$ cat src/rtl/stepper_pkg.sv
// stepper_pkg: mode encodings, half-step coil table and phase decode shared by the stepper sequencer
package stepper_pkg;
    localparam int PHASE_W = 3;
    localparam logic [1:0] MODE_WAVE  = 2'b00;
    localparam logic [1:0] MODE_FULL  = 2'b01;
    localparam logic [1:0] MODE_HALF  = 2'b10;
    localparam logic [1:0] MODE_COAST = 2'b11;
    // entry [0] is the lowest nibble: 0001, 0011, 0010, 0110, 0100, 1100, 1000, 1001
    localparam logic [7:0][3:0] HALF_TABLE = {4'b1001, 4'b1000, 4'b1100, 4'b0100,
                                              4'b0110, 4'b0010, 4'b0011, 4'b0001};

    function automatic logic [3:0] coil_decode(input logic [1:0] mode, input logic [PHASE_W-1:0] p);
        return mode == MODE_WAVE ? HALF_TABLE[p & 3'd6] :
               mode == MODE_FULL ? HALF_TABLE[p | 3'd1] :
               mode == MODE_HALF ? HALF_TABLE[p] : 4'b0000;
    endfunction
endpackage

$ cat src/rtl/step_rate_gen.sv
// step_rate_gen: programmable divider issuing a registered one-cycle tick every rate_div+1 cycles
module step_rate_gen #(
    parameter int DIV_WIDTH = 16
) (
    input  logic                 clk,
    input  logic                 rst_n,
    input  logic                 run,
    input  logic                 clear,
    input  logic [DIV_WIDTH-1:0] rate_div,
    output logic                 tick
);
    logic [DIV_WIDTH-1:0] cnt;
    logic                 active;
    logic                 term;

    assign active = run && !clear && rate_div != '0;
    // >= so a rate_div lowered below the running count terminates on the next edge
    assign term   = cnt >= rate_div;

    always_ff @(posedge clk or negedge rst_n) begin
        if (!rst_n) begin
            cnt  <= '0;
            tick <= 1'b0;
        end else begin
            tick <= active && term;
            cnt  <= (active && !term) ? cnt + DIV_WIDTH'(1) : '0;
        end
    end
endmodule

$ cat src/rtl/stepper_sequencer.sv
// stepper_sequencer: wave/full/half-step coil sequencer with signed position, fed by
// synchronised STEP/DIR pins or the internal rate generator
module stepper_sequencer
    import stepper_pkg::*;
#(
    parameter int POS_WIDTH = 32,
    parameter int DIV_WIDTH = 16
) (
    input  logic                 clk,
    input  logic                 rst_n,
    input  logic                 ena,
    input  logic                 ext_ctrl,
    input  logic                 step_in,
    input  logic                 dir_in,
    input  logic                 run,
    input  logic                 dir_int,
    input  logic [DIV_WIDTH-1:0] rate_div,
    input  logic [1:0]           mode,
    input  logic                 pos_clr,
    output logic [3:0]           coils_out,
    output logic [POS_WIDTH-1:0] position,
    output logic                 step_pulse
);
    logic                 step_s1, step_s2, step_prev, edge_q;
    logic                 dir_s1, dir_s2;
    logic                 tick, step, fwd;
    logic [PHASE_W-1:0]   phase, phase_nxt, inc;
    logic [POS_WIDTH-1:0] pos_nxt;

    step_rate_gen #(.DIV_WIDTH(DIV_WIDTH)) u_rate (
        .clk      (clk),
        .rst_n    (rst_n),
        .run      (run),
        .clear    (!ena || ext_ctrl),
        .rate_div (rate_div),
        .tick     (tick)
    );

    // step_prev always tracks the synchronised level, so edges seen while the
    // internal source is selected are absorbed and a source switch cannot fake a step
    always_ff @(posedge clk or negedge rst_n) begin
        if (!rst_n) begin
            step_s1   <= 1'b0;
            step_s2   <= 1'b0;
            step_prev <= 1'b0;
            edge_q    <= 1'b0;
            dir_s1    <= 1'b0;
            dir_s2    <= 1'b0;
        end else begin
            step_s1   <= step_in;
            step_s2   <= step_s1;
            step_prev <= step_s2;
            edge_q    <= ext_ctrl && step_s2 && !step_prev;
            dir_s1    <= dir_in;
            dir_s2    <= dir_s1;
        end
    end

    always_comb begin
        step      = ena && (ext_ctrl ? edge_q : tick);
        fwd       = ext_ctrl ? dir_s2 : dir_int;
        inc       = mode == MODE_HALF ? 3'd1 : 3'd2;
        phase_nxt = !step ? phase : fwd ? phase + inc : phase - inc;
        pos_nxt   = pos_clr ? '0 : !step ? position :
                    fwd ? position + POS_WIDTH'(1) : position - POS_WIDTH'(1);
    end

    always_ff @(posedge clk or negedge rst_n) begin
        if (!rst_n) begin
            phase      <= '0;
            position   <= '0;
            step_pulse <= 1'b0;
            coils_out  <= 4'b0000;
        end else begin
            phase      <= phase_nxt;
            position   <= pos_nxt;
            step_pulse <= step;
            coils_out  <= ena ? coil_decode(mode, phase_nxt) : 4'b0000;
        end
    end
endmodule

$ cat config.mk
export PLATFORM = ihp-sg13g2
export DESIGN_NAME = stepper_sequencer
export DESIGN_NICKNAME = d
export VERILOG_FILES = /design/src/rtl/stepper_pkg.sv /design/src/rtl/step_rate_gen.sv /design/src/rtl/stepper_sequencer.sv
export SDC_FILE = /design/constraint.sdc
export NUM_CORES = 1
export LEC_CHECK = 0
export ABC_AREA = 1
export BUFFER_PORTS_ARGS = -buffer_cell sg13g2_buf_2
export CAP_MARGIN = 20
export CORE_MARGIN = 17
export CORE_UTILIZATION = 58
export DETAILED_ROUTE_END_ITERATION = 12
export PLACE_DENSITY = 0.85
export SLEW_MARGIN = 25
export SYNTH_ARGS = -nofsm -noshare
export SYNTH_HDL_FRONTEND = slang
export SYNTH_SLANG_ARGS = --single-unit
$ cat constraint.sdc
create_clock -name clk -period 2.7 [get_ports clk]
set_input_delay 0.405 -clock clk [delete_from_list [all_inputs] [get_ports clk]]
set_output_delay 0.405 -clock clk [all_outputs]
set_load 0.02 [all_outputs]
Word-level counts from Yosys, hierarchy flattened --
Memory sizes are Yosys's and may differ from the RTL's. Index checks and enable logic that the tools add are counted.
Storage, ports and cells: register bits 63, bits in read-only memories 32, input port bits 27, output and inout bits 37, logic and storage cells 57, memories kept 1
Operators by class: add/subtract/negate cells 5, magnitude comparators 4, equality and inequality tests 2, mux-type cells 18, reductions and logical operators 15
Memories:
- (name not given) | words 8, bits a word 4, rd ports 1, clocked after memory_dff 0, wr ports 0, line stepper_pkg.sv:15 | mode == MODE_HALF ? HALF_TABLE[p] : 4'b0000;
Operator list (count):
- 32-bit 2-to-1 mux | 3
- 32-bit by 1-bit adder with 32-bit output (second input constant) | 1
- 32-bit by 1-bit subtractor with 32-bit output (second input constant) | 1
- 4-bit 2-to-1 mux | 7
- 16-bit by 1-bit adder with 16-bit output (second input constant) | 1
- 4-bit binary-select mux with 2-bit select | 2
- 16-bit >= comparator | 1
- 16-bit 2-to-1 mux | 1
- 16-bit nonzero test | 1
- 3-bit by 4-bit < comparator with 1-bit output (second input constant) | 3
- 1-bit logical AND | 7
- 3-bit 2-to-1 mux | 2
- 1-bit logical NOT | 4
- 3-bit by 2-bit adder with 3-bit output | 1
- 3-bit by 2-bit subtractor with 3-bit output | 1
- 2-bit by 1-bit == test with 1-bit output (second input constant) | 1
- 2-bit == test (second input constant) | 1
- 2-bit logical NOT | 1
- 1-bit 2-to-1 mux | 2
- 2-bit 2-to-1 mux | 1
- 2-bit nonzero test | 1
- 1-bit logical OR | 1

Depth between registers and ports, before layout --
Gate-level depths: netlist (run 1).
word-level depth 11, gate-level depth with buffers 33, gate-level depth less buffers 32

Cells and area by module --
From an unflattened synthesis (run 1), not the netlist that was laid out.
Unflattened totals: cells, all modules 587, area total of the unflattened synthesis 7680.1 sq um
By module, submodules not included:
- stepper_sequencer | instances 1, cells an instance 440, area an instance 5717.2 sq um, sequential area each 2253.5 sq um
- step_rate_gen | instances 1, cells an instance 147, area an instance 1962.9 sq um, sequential area each 832.8 sq um

Least setup slack after synthesis (run 1) --
OpenSTA, ideal clock, no wires.
path kind input to register, from input port ext_ctrl, to register position[30], library setup time 117 ps, arrival time 2123 ps, required time 2583 ps, path slack 460 ps, stages on the path 32, path buffers 1, path through inv_4 nand2_2 nand2_2 buf_8 xnor2_1 nor2b_2 nand2_2 nand2_2 nand2_2 nand3_1 nand3_1 nor2b_2 nand2_2 nand2_2 nand2_2 nand2_2 nand3_1 nand2_2 nand2_2 nand2_2 nand2_2 nand2_2 nand2_2 nand2_2 nand2_2 nand2_2 nand2_2 nand2_2 nand2_1 nand2_1 nand3_1 nand2_1
RTL lines:
- start: declaration | line stepper_sequencer.sv:12 | input logic ext_ctrl,
- end signal: assignment | line stepper_sequencer.sv:76 | position <= pos_nxt;
- end: declaration | line stepper_sequencer.sv:21 | output logic [POS_WIDTH-1:0] position,

Worst setup path in the final report (run 1) --
from input port ext_ctrl, to register position[30]
Between the ends: cells in the longest elaborated chain, start to end 4, elaborated cells between the ends (all ways) 7, classes of those cells mux: 5; reduce/logical: 2
RTL lines:
- 1-bit 2-to-1 mux | line stepper_sequencer.sv:61 | fwd = ext_ctrl ? dir_s2 : dir_int;
- 32-bit 2-to-1 mux | line stepper_sequencer.sv:65 | fwd ? position + POS_WIDTH'(1) : position - POS_WIDTH'(1);
- 32-bit 2-to-1 mux (2 in a row) | line stepper_sequencer.sv:64 | pos_nxt = pos_clr ? '0 : !step ? position :
Several ways; a longest one is shown, not always the timed one. The select of a mux whose other input is x is not followed. A chain may end at the register's enable or synchronous reset.

==> metrics.cfg, run 1 <==
[status]
status = complete, but fails checks
violations = max-fanout violations

[sta]
tightest_slew_ps = 316
setup_viol = 0
hold_ws_ps = 160
period_share = 0.894
drv_slew = 0
finalClockSkew_ps = 4.93
drv_fanout = 1
hold_viol_final = 0
tns_ps = 0
fmax_mhz = 414
maxSlewHeadroom = 0.874
rsz0062_at_grt = false
fin_crit_ps = 2410

[yosys]
ys.flop_type = dfrbpq_1
netlist.area_leader.share = 0.415
synthCells = 564
synth_seq_area_share = 0.415
synth_top_cell_by_area = dfrbpq_1
yosys-top-cells-area = dfrbpq_1 (42%), o21ai_1 (8.7%), xnor2_1 (6.2%), inv_1 (6.1%), nand2_1 (6.1%)
ys_warn_count = 1
ys_seq_elements = 63
syn-num-nets = 591
synthesis.area_sq_mm = 0.00744
postSynthAreaPerCell_sq_um = 13.2
synth_cell_type_count = 28

[placement]
port_buffers = 63
finalWeightedCongestion = 0.545
dpl.hpwl_um = 11100

[clock_tree]
clk_latency_ps = 330
cts_buffers = 17
htreeDepth = 4
cts_resized = 0
root_buffer = buf_4
cts_hold_buf = 0
cts_tree = built
clkSlewWorstSetupHoldPaths_ps = 30
postCtsSetupRepairBufs = 0
clock_path_buffers = 2
cts_sinks = 63

[power]
finalPower_mw = 2.50
p_int_mw = 1.96
pwr_density_cell_mw_per_mm2 = 295
power_switching_mw = 0.542
p_clk_frac = 0.282
seqPwrFrac = 0.553
pwr-share-comb = 0.165
swShare = 0.217
p_leak_nw = 287
ir_drop_v = 0.00591

[floorplanning]
placementRows = 29
die-area_sq_mm = 0.0217
core_sq_mm = 0.0124
initial_core_util = 0.601
die_h_um = 147
die_w_um = 147
ios = 64
taps = 0

[critical_path]
cp_max_fo = 8
crit_path_max_incr_delay_ps = 200
crit_type = in2reg
crit_path_frequent_cell = nand2_2
critical_path.slowest_cell = buf_1
path_delay_family = simple AND/OR/NAND/NOR gates
path_buf_inv = 7
cp.required_ps = 2910
arrival_ps = 2630
startpoint_type = primary input
endpoint_kind = register

[routing]
wl_metal4_um = 753
via_per_inst = 5.92
drtIter0Drc = 369
drt-total-wl_um = 13900
wire_per_inst_um = 21.0
post-route-drc-count = 0
num_vias = 3898
drt-metal2-wl_um = 7240
drt_first_pass_iters = 5
dr_wl_metal3_um = 5850
drtAntennaViolNets = 0

[min_path]
hold_class = in2reg

[final_layout]
syn_to_final_growth_pct = 14.1
finalNetCount = 687
drive_gt1_frac = 0.184
fillers = 635
diodes = 0

[global_route]
grt.overflow.total = 0
antenna_found_initial = 0
grt_pass1_vias = 3793
grt_usage = 0.0916
grt_start_max_net_pins = 17
grt_pass1_wl_um = 23100

[run]
drv_cap = 0

==> layer usage <==
layer / GRT usage / part of all wire / up-vias
Metal1: - / - / 2056
Metal2: 0.241 / 0.52 / 1670
Metal3: 0.137 / 0.42 / 170
Metal4: 0.000637 / 0.054 / 2
Metal5: 0 / 0.00087 / -
==> cells in the final DEF, fill, tap and decap left out, drive strengths merged <==
cell type	count
nand3b	3
a22oi	9
o21ai	71
inv	86
nand2	98
nand4	4
a221oi	3
nand2b	14
buf	110
nor4	5
nor2	62
a21o	4
dfrbpq	63
nor2b	12
a21oi	19
nand3	37
and2	6
xor2	2
xnor2	32
or2	1
nor3	18
==> worst reg2reg max path, stage delays in order, from the launching register on <==
cell      delay (ps)
dfrbpq_1         180
nand2_2           50
nand2_2           90
buf_1            130
buf_1            200
buf_1            180
buf_2            170
xnor2_1          130
inv_1             90
nor2_1           110
nand3_1          170
nand2_2           80
nand2_2           50
nand2_2           50
nand2_2           60
nand2_2           50
nand2_2           70
nand2_2           50
nand2_2           60
nand2_2           40
nand2_2           70
nand2_2           40
nand2_1           50
nand2_1           40
nand3_1           70
nand2_1           40
==> cell families (layout without fill, tap and decap cells) <==
group                  count (synthesis)  count (layout)  synth area share
XOR/XNOR                              34              34            0.0664
flip-flops                            63              63             0.415
buffers and inverters                101             196            0.0818
AND/OR/NAND/NOR                      260             260             0.300
AO/OA/AOI/OAI                        106             106             0.136
==> flip-flops by register name, summed over array words and instances, names as in the netlist <==
register / cells
u_rate.tick: 1
edge_q: 1
u_rate.cnt: 16
dir_s1: 1
step_pulse: 1
dir_s2: 1
coils_out: 4
position: 32
step_s2: 1
phase: 3
step_prev: 1
step_s1: 1
==> power groups by stage <==
stage / clock network, mW / registers (mW) / logic [mW]
4_1_cts: 0.720 / 1.39 / 0.411
2_1_floorplan: 0 / 1.42 / 0.266
6_report: 0.706 / 1.39 / 0.413
5_1_grt: 0.766 / 1.39 / 0.456
3_3_place_gp: 0 / 1.40 / 0.391
3_5_place_dp: 0 / 1.40 / 0.409
==> synthesized netlist by cell type (all sizes together) (4+ instances only) <==
cell	number
a21o	4
a21oi	19
a22oi	9
and2	6
buf	16
dfrbpq	63
inv	85
nand2	98
nand2b	14
nand3	37
nand4	4
nor2	62
nor2b	12
nor3	18
nor4	5
o21ai	71
xnor2	32
==> final timing paths <==
check                               from             to  slack (ps)  depth (start not counted)
max in group asynchronous          rst_n  u_rate.cnt[8]        1680                          4
worst min-delay path              dir_in         dir_s1         160                          1
worst max-delay path            ext_ctrl   position[30]         290                         27
min in group asynchronous          rst_n      step_prev         320                          1
worst min register to register    dir_s1         dir_s2         190                          0
worst max register to register    dir_s2   position[30]         290                         25
==> cell type report <==
cell class / count / area (sq um) / share of cell area
sequential: 63 / 3090 / 0.364
clock inverter: 1 / 5.44 / 0.000642
timing repair buffer: 93 / 791 / 0.0932
clock buffer: 17 / 392 / 0.0462
multi-input combinational: 400 / 3740 / 0.441
inverter: 85 / 468 / 0.0552
==> stage by stage <==
stage | area [sq um] | std cells | utilization | worst slack, ps
after floorplan | 7440 | 564 | - | 460
after global placement | 8090 | 641 | 0.654 | 151
after detailed placement | 8090 | 641 | 0.654 | 1.91
after CTS | 8480 | 659 | 0.686 | 330
after global routing | 8480 | 659 | 0.686 | 69.2
final | 8480 | 659 | 0.686 | 287
(Power assumes the default switching activity.)
==> run 2, diff against run 1 <==
--- a/config.mk
+++ b/config.mk
@@ -6,11 +6,11 @@
 export NUM_CORES = 1
 export LEC_CHECK = 0
 export ABC_AREA = 1
-export BUFFER_PORTS_ARGS = -buffer_cell sg13g2_buf_2
 export CAP_MARGIN = 20
 export CORE_MARGIN = 17
-export CORE_UTILIZATION = 58
+export CORE_UTILIZATION = 63
 export DETAILED_ROUTE_END_ITERATION = 12
+export DONT_BUFFER_PORTS = 1
 export PLACE_DENSITY = 0.85
 export SLEW_MARGIN = 25
 export SYNTH_ARGS = -nofsm -noshare
==> run 2 against run 1 <==
Against the previous run: register-to-register slack barely moved; clock skew is 1.3 ps lower; flip-flop and latch count stayed put; critical endpoint is now position[23]; largest cell class unchanged; critical path depth is 4 lower; the run still ends with max-fanout violations unresolved; count of clock-buffer cells in the layout unchanged; global-route usage increased by 0.29 points; combinational power down 22%; via count fell by 4.8%; non-clock buffer count down 73; cell area down 7.6%; setup slack better by 13 ps.
==> metrics.cfg, run 2 (synthesized netlist as in run 1, its figures left out) <==
[sta]
period_share = 0.889  ; -0.00480
finalClockSkew_ps = 3.66  ; -1.27 ps
drv_fanout = 1  ; unchanged
maxSlewHeadroom = 0.883  ; +0.00865
rsz0062_at_grt = false
fmax_mhz = 417  ; +0.54%
fin_crit_ps = 2400  ; -13.0 ps
hold_viol_final = 0  ; unchanged
tightest_slew_ps = 294  ; -21.7 ps
tns_ps = 0  ; unchanged
setup_viol = 0  ; unchanged
finalWorstSetupSlack_ps = 300  ; +13.0 ps
hold_ws_ps = 98.1  ; -62.1 ps
drv_slew = 0  ; unchanged

[floorplanning]
die-area_sq_mm = 0.0203  ; -6.1%
taps = 0  ; unchanged
die_h_um = 143  ; -3.1%
initial_core_util = 0.650  ; +0.0492
core_sq_mm = 0.0114  ; -7.6%
die_w_um = 143  ; -3.1%
placementRows = 28  ; -3.4%
ios = 64  ; unchanged

[final_layout]
fillers = 551  ; -13%
diodes = 0  ; unchanged
layout_commonest_cell = inv_1
finalNetCount = 614  ; -11%
seq_area_sq_mm = 0.00309  ; unchanged
regMostFlops = position
reg_top3 = position: 32 flops, u_rate.cnt: 16 flops, coils_out: 4 flops
syn_to_final_growth_pct = 5.42
layout_common_cells = inv_1 (85), o21ai_1 (71), nand2_1 (63), dfrbpq_1 (63), nor2_1 (61)
drive_gt1_frac = 0.0973  ; -0.0863
largest_reg_flops = 32  ; unchanged
multi_input_area_sq_mm = 0.00374  ; unchanged

[global_route]
grt_start_max_net_pins = 64  ; +47
grt_pass1_vias = 3552  ; -6.4%
grt_usage = 0.0945  ; +0.00288
grt.overflow.total = 0  ; unchanged
use_metal3 = 0.138  ; +0.000642
metal4_usage = 0.000229  ; -0.000408
antenna_found_initial = 0  ; unchanged
grt_pass1_wl_um = 21900  ; -5.0%
top_usage_layer = Metal2
use_metal2 = 0.253  ; +0.0125

[clock_tree]
clk_latency_ps = 330  ; about the same
cts_tree = built
clkSlewWorstSetupHoldPaths_ps = 30  ; about the same
htreeDepth = 4  ; unchanged
cts_sinks = 63  ; unchanged
cts_buffers = 17  ; unchanged
clock_path_buffers = 2  ; unchanged
cts_hold_buf = 0  ; unchanged
root_buffer = buf_4
cts_resized = 0  ; unchanged
postCtsSetupRepairBufs = 0  ; unchanged

[critical_path]
crit_type = reg2reg
r2r_end = position[23]
reg2reg_slack_ps = 300  ; about the same
cp.depth = 23  ; -15%
endpoint_kind = register
cp.required_ps = 2890  ; -20 ps
crit_path_frequent_cell = nand2_2
cp_max_fo = 7  ; -1
path_delay_family = simple AND/OR/NAND/NOR gates
endpoint = position[23]
path_buf_inv = 2  ; -5
r2r-start = dir_s2
arrival_ps = 2590  ; -40 ps
crit_path_max_incr_delay_ps = 200  ; about the same
rr_worst_depth = 23  ; -8.0%
critical_path.slowest_cell = buf_1
startpoint_type = register
path_cells = nand2_2 > nand2_2 > buf_1 > buf_1 > nor2_1 > nor2_1 > nand3_1 > nand2_2 > nand3_1 > nand2_2 > nand3_1 > nand2_2 > nand2_2 > nand2_2 > nand3_1 > nand2_2 > nand2_2 > o21ai_1 > nand3_1 > nand2b_1 > nand2b_1 > nand3_1 > o21ai_1
cp-startpoint = dir_s2

[placement]
dpl.hpwl_um = 10200  ; -7.7%
port_buffers = 0  ; -100%
dp_slack_ps = 108  ; +106 ps
finalWeightedCongestion = 0.560  ; +2.7%

[routing]
post-route-drc-count = 0  ; unchanged
wire_per_inst_um = 22.6  ; +7.6%
drt_first_pass_iters = 5  ; unchanged
num_vias = 3709  ; -4.8%
via_per_inst = 6.33  ; +7.0%
drtAntennaViolNets = 0  ; unchanged
drt-total-wl_um = 13300  ; -4.3%
drtIter0Drc = 322  ; -13%

[run]
drv_cap = 0  ; unchanged

[power]
seqPwrFrac = 0.581  ; +0.028
pwr-share-comb = 0.132  ; -0.033
pwr_density_cell_mw_per_mm2 = 312  ; +5.5%
ir_drop_v = 0.00493  ; -17%
p_clk_frac = 0.288  ; +0.006
swShare = 0.210  ; -0.00687
p_leak_nw = 266  ; -7.4%
power_switching_mw = 0.512  ; -5.6%
p_int_mw = 1.93  ; -1.6%

[status]
violations = max-fanout violations
status = complete, but fails checks

[min_path]
hold_class = in2reg

-- run 2: worst min-delay path by stage --
stage                        from       to  slack (ps)  cells after the start
after floorplan            dir_s1   dir_s2         180                      0
after global placement     dir_s1   dir_s2         190                      0
after detailed placement  step_s1  step_s2         190                      0
after CTS                  dir_in   dir_s1          80                      0
after global routing      step_in  step_s1          60                      0
final                     step_in  step_s1         100                      0
-- run 2: final cells by class --
cell class / instances / area share
inverters: 85 / 0.0597
multi-input cells: 400 / 0.477
clock inverters: 1 / 0.000694
flip-flops and latches: 63 / 0.394
repair buffers: 20 / 0.0185
clock buffers: 17 / 0.0500
-- run 2: per-layer routing --
layer / vias up / routed length [um]
Metal1: 1911 / -
Metal2: 1647 / 7180
Metal3: 146 / 5510
Metal4: 5 / 550
Metal5: - / 17
-- run 2: worst reg2reg max path, stage delays in order (launching register included) --
cell and delay [ps]:
dfrbpq_1 190, nand2_2 60, nand2_2 80, buf_1 150, buf_1 200, nor2_1 90
nor2_1 130, nand3_1 120, nand2_2 60, nand3_1 80, nand2_2 60, nand3_1 110
nand2_2 60, nand2_2 60, nand2_2 40, nand3_1 90, nand2_2 70, nand2_2 50
o21ai_1 160, nand3_1 110, nand2b_1 70, nand2b_1 80, nand3_1 90, o21ai_1 70
-- run 2: per-stage QoR --
stage / cells / power [mW] / utilization / area (sq um)
final: 586 / 2.44 / 0.686 / 7840
after global routing: 586 / 2.55 / 0.686 / 7840
after CTS: 586 / 2.45 / 0.686 / 7840
after detailed placement: 568 / 1.75 / 0.651 / 7440
after global placement: 568 / 1.73 / 0.651 / 7440
after floorplan: 564 / 1.68 / - / 7440
-- run 2: power by group through the flow --
stage / sequential [mW] / clock, mW / combinational [mW]
after global routing: 1.42 / 0.761 / 0.361
final: 1.42 / 0.703 / 0.321
after global placement: 1.43 / 0 / 0.299
after CTS: 1.42 / 0.717 / 0.318
after detailed placement: 1.43 / 0 / 0.315
after floorplan: 1.42 / 0 / 0.266
==> run 3, diff against run 2 <==
==> constraint.sdc (replaced) <==
create_clock -name clk -period 2.7 [get_ports clk]
set_input_delay 0.135 -clock clk [delete_from_list [all_inputs] [get_ports clk]]
set_output_delay 0.135 -clock clk [all_outputs]
set_load 0.02 [all_outputs]
==> run 3 against run 2 <==
Against the previous run: the run still ends with max-fanout violations unresolved; critical path depth increased by 10; non-clock buffer count increased by 19; via count increased by 2.0%; worst hold slack got worse by 87 ps; flip-flop and latch count unchanged; largest power group unchanged; sequential share of layout area decreased by 1.0 points; register-to-register slack got worse by 130 ps; final cell count increased by 3.2%; combinational power increased by 8.1%; critical path type is now in2reg; highest routed layer unchanged; sequential power about the same; first-iteration DRC count increased by 16%.
==> metrics.cfg, run 3 (synthesized netlist as in run 1, its figures left out) <==
[sta]
rsz0062_at_grt = false
maxSlewHeadroom = 0.884  ; +0.00124
hold_viol_final = 0  ; unchanged
drv_slew = 0  ; unchanged
setup_viol = 0  ; unchanged
tightest_slew_ps = 291  ; -3.12 ps
drv_fanout = 1  ; unchanged
fmax_mhz = 389  ; -6.8%
fin_crit_ps = 2570  ; +174 ps
tns_ps = 0  ; unchanged
finalClockSkew_ps = 5.46  ; +1.80 ps
period_share = 0.953  ; +0.0644

[final_layout]
layout_common_cells = inv_1 (85), o21ai_1 (71), nand2_1 (63), dfrbpq_1 (63), nor2_1 (61)
largest_reg_flops = 32  ; unchanged
finalNetCount = 633  ; +3.1%
syn_to_final_growth_pct = 8.27
reg_top3 = position: 32 flops, u_rate.cnt: 16 flops, coils_out: 4 flops
utilization = 0.704  ; +0.0186
diodes = 0  ; unchanged
drive_gt1_frac = 0.0959  ; -0.00140
layout_commonest_cell = inv_1
regMostFlops = position

[clock_tree]
cts_sinks = 63  ; unchanged
clock_path_buffers = 2  ; unchanged
cts_hold_buf = 8  ; +8
postCtsSetupRepairBufs = 0  ; unchanged
clkSlewWorstSetupHoldPaths_ps = 30  ; about the same
htreeDepth = 4  ; unchanged
cts_resized = 0  ; unchanged
cts_buffers = 17  ; unchanged
root_buffer = buf_4
cts_tree = built
clk_latency_ps = 330  ; about the same

[critical_path]
cp.required_ps = 2910  ; +20 ps
crit_path_frequent_cell = nand2_2
crit_path_max_incr_delay_ps = 400  ; +200 ps
arrival_ps = 2790  ; +200 ps
crit_type = in2reg
startpoint_type = primary input
endpoint_kind = register
critical_path.slowest_cell = dlygate4sd3_1
cp_max_fo = 7  ; unchanged

[floorplanning]
core_sq_mm = 0.0114  ; unchanged
die-area_sq_mm = 0.0203  ; unchanged
placementRows = 28  ; unchanged
ios = 64  ; unchanged
die_w_um = 143  ; unchanged
initial_core_util = 0.650  ; unchanged
die_h_um = 143  ; unchanged
taps = 0  ; unchanged

[placement]
port_buffers = 0  ; unchanged
dpl.hpwl_um = 10400  ; +1.1%
finalWeightedCongestion = 0.555  ; -0.75%

[global_route]
antenna_found_initial = 0  ; unchanged
grt_pass1_vias = 3610  ; +1.6%
grt_usage = 0.0955  ; +0.000950
grt_start_max_net_pins = 64  ; unchanged
grt.overflow.total = 0  ; unchanged
grt_pass1_wl_um = 22200  ; +1.1%

[routing]
drt-total-wl_um = 13800  ; +4.2%
drtIter0Drc = 375  ; +16%
via_per_inst = 6.25  ; -1.2%
num_vias = 3782  ; +2.0%
wire_per_inst_um = 22.8  ; +0.97%
post-route-drc-count = 0  ; unchanged
drt_first_pass_iters = 5  ; unchanged
drtAntennaViolNets = 0  ; unchanged

[min_path]
hold_class = in2reg

[run]
drv_cap = 0  ; unchanged

[status]
violations = max-fanout violations
status = complete, but fails checks

[power]
ir_drop_v = 0.00379  ; -23%
pwr_density_cell_mw_per_mm2 = 306  ; -1.7%
p_leak_nw = 259  ; -2.5%

[run 3: path summary, 6_finish.rpt]
path,slack (ps),endpoint,from,cells after the start
max,130,position[30],ext_ctrl,33
min,10,step_pulse,ext_ctrl,1
max reg2reg,170,position[30],dir_s2,31
min reg2reg,200,step_s2,step_s1,0
max in group asynchronous,1710,position[6],rst_n,4
min in group asynchronous,630,edge_q,rst_n,3
[run 3: cell type report]
type / count / area (sq um)
multi-input cells: 400 / 3740
fillers: 535 / 3380
flip-flops and latches: 63 / 3090
inverters: 85 / 468
clock buffers: 17 / 392
repair buffers: 39 / 357
clock inverters: 1 / 5.44
[run 3: where the power goes]
part | switching, mW | internal [mW] | total, mW
Clock | 0.257 | 0.447 | 0.705
Sequential | 0.0624 | 1.35 | 1.41
Combinational | 0.208 | 0.140 | 0.347
Total | 0.527 | 1.94 | 2.47
[run 3: per-stage QoR]
step	worst slack (ps)	area, sq um	instances	hold slack [ps]	total power [mW]
floorplan	706	7440	564	167	1.68
global placement	386	7440	568	167	1.73
detailed placement	229	7440	568	167	1.75
CTS	160	7970	594	2.61	2.48
global route	4.28	8050	605	10.7	2.57
finish	126	8050	605	11.6	2.47
[run 3: routing by layer]
layer   track usage  routed length [um]  up-vias
Metal1            -                   -     1951
Metal2        0.254                7270     1648
Metal3        0.139                5740      179
Metal4      0.00252                 791        4
Metal5            0                  23        -
[run 3: critical path: cells and delay by family]
kind | cells | cell delay [ps]
simple gates | 29 | 1890
buf+inv | 3 | 610
xor+xnor | 1 | 130
